`config.mk`:
```
export PLATFORM = asap7
export DESIGN_NAME = parking_gate_arbiter
export DESIGN_NICKNAME = d
export VERILOG_FILES = /design/src/rtl/parking_pkg.sv /design/src/rtl/parking_gate_arbiter_picker.sv /design/src/rtl/parking_gate_arbiter.sv
export SDC_FILE = /design/constraint.sdc
export NUM_CORES = 1
export LEC_CHECK = 0
export ABC_AREA = 1
export CAP_MARGIN = 0
export CORE_MARGIN = 0.5
export CORE_UTILIZATION = 55
export CORNER = TC
export CTS_CLUSTER_DIAMETER = 20
export CTS_CLUSTER_SIZE = 28
export DETAILED_ROUTE_END_ITERATION = 7
export DONT_BUFFER_PORTS = 1
export GPL_ROUTABILITY_DRIVEN = 0
export PLACE_DENSITY = 0.72
export SETUP_SLACK_MARGIN = 5.0
export SYNTH_ARGS = -nofsm -noshare
export SYNTH_HDL_FRONTEND = slang
export SYNTH_SLANG_ARGS = --single-unit
```
`constraint.sdc`:
```
# times in ps, capacitances in fF
create_clock -name clk -period 420 [get_ports clk]
set_clock_uncertainty 20 [all_clocks]
set_input_delay 84 -clock clk [delete_from_list [all_inputs] [get_ports clk]]
set_output_delay 84 -clock clk [all_outputs]
set_load 0.5 [all_outputs]
```
`src/rtl/parking_pkg.sv`:
```
// Shared types and constants for the parking gate arbiter.
package parking_pkg;

  typedef enum logic [1:0] {
    IDLE  = 2'd0,
    ISSUE = 2'd1,
    WAIT  = 2'd2,
    RESP  = 2'd3
  } arb_state_e;

  localparam logic DIR_ENTER = 1'b0;
  localparam logic DIR_EXIT  = 1'b1;
  localparam int   MAX_GATES = 8;

  // Gate-index width; a single-bit index is kept even for degenerate counts.
  function automatic int gate_idx_w(input int num_gates);
    return (num_gates > 1) ? $clog2(num_gates) : 1;
  endfunction

endpackage

```
`src/rtl/parking_gate_arbiter_picker.sv`:
```
// Combinational round-robin picker: first eligible gate at or above ptr, wrapping.
module parking_rr_picker
  import parking_pkg::*;
#(
  parameter int NUM_GATES = 4,
  localparam int IDX_W = gate_idx_w(NUM_GATES)
) (
  input  logic [NUM_GATES-1:0] req,
  input  logic [NUM_GATES-1:0] hold_mask,
  input  logic [IDX_W-1:0]     ptr,
  output logic                 valid,
  output logic [IDX_W-1:0]     winner
);

  logic [NUM_GATES-1:0] eligible;
  int                   idx;

  assign eligible = req & ~hold_mask;

  // Scanning from the far end lets the closest candidate win without a break.
  always_comb begin
    valid  = 1'b0;
    winner = '0;
    idx    = 0;
    for (int i = NUM_GATES - 1; i >= 0; i--) begin
      idx = (int'(ptr) + i) % NUM_GATES;
      if (eligible[IDX_W'(idx)]) begin
        valid  = 1'b1;
        winner = IDX_W'(idx);
      end
    end
  end

endmodule

```
`src/rtl/parking_gate_arbiter.sv`:
```
// Round-robin arbiter sharing the occupancy counter between gate controllers.
// Optional vacancy precheck on entries: define PARKING_ARB_PRECHECK_EN.
//
// state | meaning
// IDLE  | pick the next eligible gate, capture its dir/class
// ISSUE | enter/exit event pulse is on the counter inputs
// WAIT  | counter updates; illegal flag sampled at the end of this cycle
// RESP  | ack/grant pulse to the served gate
module parking_gate_arbiter
  import parking_pkg::*;
#(
  parameter int NUM_GATES = 4
) (
  input  logic                 clk,
  input  logic                 reset,
  input  logic [NUM_GATES-1:0] gate_req,
  input  logic [NUM_GATES-1:0] gate_dir,
  input  logic [NUM_GATES-1:0] gate_is_uni,
  output logic [NUM_GATES-1:0] gate_ack,
  output logic [NUM_GATES-1:0] gate_grant,
  output logic                 busy,
  output logic                 car_entered,
  output logic                 car_exited,
  output logic                 is_uni_car_entered,
  output logic                 is_uni_car_exited,
  input  logic                 is_vacated_space,
  input  logic                 uni_is_vacated_space,
  input  logic                 illegal_enter,
  input  logic                 illegal_exit
);

  localparam int IDX_W = gate_idx_w(NUM_GATES);

  arb_state_e           state_q, state_d;
  logic [IDX_W-1:0]     ptr_q, ptr_d, win_q, win_d, pick_idx;
  logic                 dir_q, dir_d, uni_q, uni_d;
  logic [NUM_GATES-1:0] mask_q, mask_d, ack_d, grant_d, win_onehot, pick_onehot;
  logic                 ent_d, ext_d, uent_d, uext_d;
  logic                 pick_valid, pick_dir, pick_uni, flag, precheck_deny;

  parking_rr_picker #(.NUM_GATES(NUM_GATES)) u_picker (
    .req       (gate_req),
    .hold_mask (mask_q),
    .ptr       (ptr_q),
    .valid     (pick_valid),
    .winner    (pick_idx)
  );

  assign pick_dir    = gate_dir[pick_idx];
  assign pick_uni    = gate_is_uni[pick_idx];
  assign pick_onehot = NUM_GATES'(1) << pick_idx;
  assign win_onehot  = NUM_GATES'(1) << win_q;
  assign flag        = (dir_q == DIR_EXIT) ? illegal_exit : illegal_enter;
  assign busy        = (state_q != IDLE);

`ifdef PARKING_ARB_PRECHECK_EN
  assign precheck_deny = (pick_dir == DIR_ENTER) &&
                         !(pick_uni ? uni_is_vacated_space : is_vacated_space);
`else
  logic unused_vacancy;
  assign unused_vacancy = is_vacated_space ^ uni_is_vacated_space;
  assign precheck_deny  = 1'b0;
`endif

  always_comb begin
    state_d = state_q;
    ptr_d   = ptr_q;
    win_d   = win_q;
    dir_d   = dir_q;
    uni_d   = uni_q;
    mask_d  = mask_q;
    ent_d   = 1'b0;
    ext_d   = 1'b0;
    uent_d  = 1'b0;
    uext_d  = 1'b0;
    ack_d   = '0;
    grant_d = '0;
    case (state_q)
      IDLE: begin
        mask_d = '0;
        if (pick_valid) begin
          win_d = pick_idx;
          dir_d = pick_dir;
          uni_d = pick_uni;
          if (precheck_deny) begin
            state_d = RESP;
            ack_d   = pick_onehot;
          end else begin
            state_d = ISSUE;
            ent_d   = (pick_dir == DIR_ENTER);
            ext_d   = (pick_dir == DIR_EXIT);
            uent_d  = (pick_dir == DIR_ENTER) && pick_uni;
            uext_d  = (pick_dir == DIR_EXIT) && pick_uni;
          end
        end
      end
      ISSUE: state_d = WAIT;
      WAIT: begin
        state_d = RESP;
        ack_d   = win_onehot;
        grant_d = flag ? '0 : win_onehot;
      end
      RESP: begin
        state_d = IDLE;
        // The served gate still holds req during the next IDLE cycle.
        mask_d  = win_onehot;
        ptr_d   = (int'(win_q) == NUM_GATES - 1) ? '0 : win_q + 1'b1;
      end
      default: state_d = IDLE;
    endcase
  end

  always_ff @(posedge clk or negedge reset) begin
    if (!reset) begin
      state_q            <= IDLE;
      ptr_q              <= '0;
      win_q              <= '0;
      dir_q              <= 1'b0;
      uni_q              <= 1'b0;
      mask_q             <= '0;
      gate_ack           <= '0;
      gate_grant         <= '0;
      car_entered        <= 1'b0;
      car_exited         <= 1'b0;
      is_uni_car_entered <= 1'b0;
      is_uni_car_exited  <= 1'b0;
    end else begin
      state_q            <= state_d;
      ptr_q              <= ptr_d;
      win_q              <= win_d;
      dir_q              <= dir_d;
      uni_q              <= uni_d;
      mask_q             <= mask_d;
      gate_ack           <= ack_d;
      gate_grant         <= grant_d;
      car_entered        <= ent_d;
      car_exited         <= ext_d;
      is_uni_car_entered <= uent_d;
      is_uni_car_exited  <= uext_d;
    end
  end

endmodule
```
==> impl_metrics.tcl <==
set metrics [dict create \
    outcome "complete, no violations" \
    setup_viol 0 \
    syn_inst 180 \
    grt_overflow 0 \
    grt_max_degree 24 \
    drv_slew 0 \
    crit_type "reg -> reg" \
    cpPeakStageDelay_ps 71 \
    cts.repair.resized 0 \
    crit_arrival_ps 396 \
    io_buffer_count 0 \
    cts_tree "done" \
    ant_nets 0 \
    path_cells "BUFx6f, AOI21x1, INVx1, NAND2x1, INVx1, AOI22x1, NOR2x1, OAI21x1, INVx1, AOI21x1, OAI21x1, NAND2x1" \
    synthSimpleGateAreaFrac 0.215 \
    clkTransAtPathRegs_ps 37 \
    dieArea_sq_um 54.7 \
    dp_hpwl_um 295 \
    max_freq_mhz 2600 \
    maxCapViolations 0 \
    netlist_area_sq_um 22.5 \
    yosysWarningCount 1 \
    p_total_uw 452 \
    nets 226 \
    drc 0 \
    p_per_area_nw_per_um2 18000 \
    core_sq_um 39.2 \
    relSlewSlack 0.694 \
    dr_total_vias 1460 \
    clock_latency_ps 48 \
    fp.dieH_um 7.39 \
    die_x_um 7.39 \
    start_kind "flop" \
    boundaryPins 31 \
    viasPerCell 5.77 \
    required_ps 431 \
    diodes 0 \
    fin_crit_sh 0.917 \
    synth_comb_area_leader "compound AO/OA/AOI/OAI gates" \
    drt_iter0_markers 8 \
    critical_path.max_fanout 12 \
    tns_ps 0 \
    yosys.area_share.adder 0 \
    firstDrtPassIters 2 \
    syn_area_per_cell_sq_um 0.125 \
    layout_common_cells "41 x INVx1, 23 x AOI21x1, 23 x DFFASRHQNx1, 23 x TIEHIx1, 20 x OAI21x1" \
    min_period_ps 385 \
    tightestPinTransition_ps 97.9 \
    post_route_cells_drive_above_1_share 0.106 \
    leakage_nw 14.3 \
    crit_slowest_cell "DFFASRHQNx1" \
    rows 23 \
    wl_per_cell_um 1.35 \
    grt_pass1_wl_um 608 \
    final_common_cell "INVx1" \
    fillers 214 \
    ys_seq_elements 23 \
    grt_usage 0.0904 \
    crit_path_end_kind "flop" \
    area_delta_synth_final_pct 11.9 \
    synth-compound-area-share 0.276 \
    clk_path_buf_depth 2 \
    hold_viol_final 0 \
    hp-class "in -> async" \
    cts_inserted_buffers 3 \
    cp_common_cell "INVx1" \
    seq_area_frac_synth 0.388 \
    synthXorXnorAreaFrac 0.0143 \
    cts_root_buf "BUFx2" \
    routed_wl_um 341 \
    irDropWorstVdd_v 0.00441 \
    start_util 0.573 \
    yosysUniqueCellTypes 21 \
    cts.sinks 23 \
    grt_pass1_vias 1483 \
    rsz0062_at_grt "no" \
    htreeDepth 1 \
]
## cell usage after synthesis
master,instances,area share
AND2x2,8,0.031
AND3x1,7,0.027
AO21x1,8,0.031
AO32x1,2,0.010
AOI21x1,23,0.12
AOI22x1,1,0.0065
BUFx6f,3,0.019
DFFASRHQNx1,23,0.39
INVx1,41,0.080
INVx2,1,0.0026
INVx3,1,0.0032
NAND2x1,14,0.054
NAND2x2,1,0.0065
NAND3x1,2,0.014
NOR2x1,19,0.074
OA21x2,1,0.0045
OAI21x1,20,0.10
OR3x1,2,0.0078
TIEHIx1,1,0.0019
XNOR2x2,1,0.0071
XOR2x2,1,0.0071
## final timing paths
kind | endpoint | from | slack, ps | depth (start not counted)
setup / recovery | dir_q | ptr_q[0] | 35 | 12
hold / removal | dir_q | reset | 22 | 1
setup reg to reg | dir_q | ptr_q[0] | 35 | 12
hold reg to reg | state_q[0] | state_q[0] | 53 | 1
max in group asynchronous | mask_q[0] | reset | 331 | 1
min in group clk | is_uni_car_entered | gate_is_uni[0] | 34 | 4
## final cells by class
class | instances | area, sq um | area share
clock buffer | 4 | 0.423 | 0.0168
tap | 46 | 1.34 | 0.0533
tie | 23 | 1.01 | 0.0400
inverter | 43 | 1.92 | 0.0765
multi-input combinational | 110 | 11.4 | 0.451
timing repair buffer | 4 | 0.394 | 0.0156
sequential | 23 | 8.72 | 0.346
## flip-flops by register name (all words and copies together) (netlist names), 2 cells and up
register	flops
gate_ack	4
gate_grant	4
mask_q	4
ptr_q	2
state_q	2
win_q	2
## cells by family after synthesis
kind of cell / Yosys count
AO/OA/AOI/OAI: 55
XOR/XNOR: 2
buffers and inverters: 46
flip-flops: 23
other: 1
AND/OR/NAND/NOR: 53
## what timing repair did
item	CTS	global route
hold buffers	1	0
setup endpoints to repair	0	1
setup buffers	0	1
hold endpoints to repair	23	0
## stage by stage
step	instances	hold WS [ps]	util	area, sq um	worst slack, ps
final	253	21.6	0.641	25.2	34.7
after global routing	253	20.4	0.641	25.2	13.3
after CTS	252	22.4	0.639	25.1	23.2
after detailed placement	247	43.1	0.627	24.6	28.0
after global placement	247	43.1	0.627	24.6	32.6
after floorplan	202	42.8	-	23.4	75.5
## critical path, delay by kind of cell (launching register included)
kind                   cells  cell delay [ps]
and+or+nand+nor            3               54
AOI/OAI and AO/OA          5              112
buffers and inverters      4              107
DFF                        1               71
## power by group
group / internal (mW) / total (mW) / switching (mW)
sequential: 0.0856 / 0.107 / 0.0209
combinational: 0.107 / 0.310 / 0.203
clock: 0.0174 / 0.0360 / 0.0186
total: 0.210 / 0.452 / 0.242
## routing by layer
layer  up-vias  global-route usage  wire length [um]
M7           -                   0                 0
M6           0                   0                 0
M5           0              0.0188                11
M4          17              0.0299                32
M3          75               0.203               185
M2         774               0.187               112
M1         594                   -                 -
No activity file was read; power rests on OpenSTA's default activity.
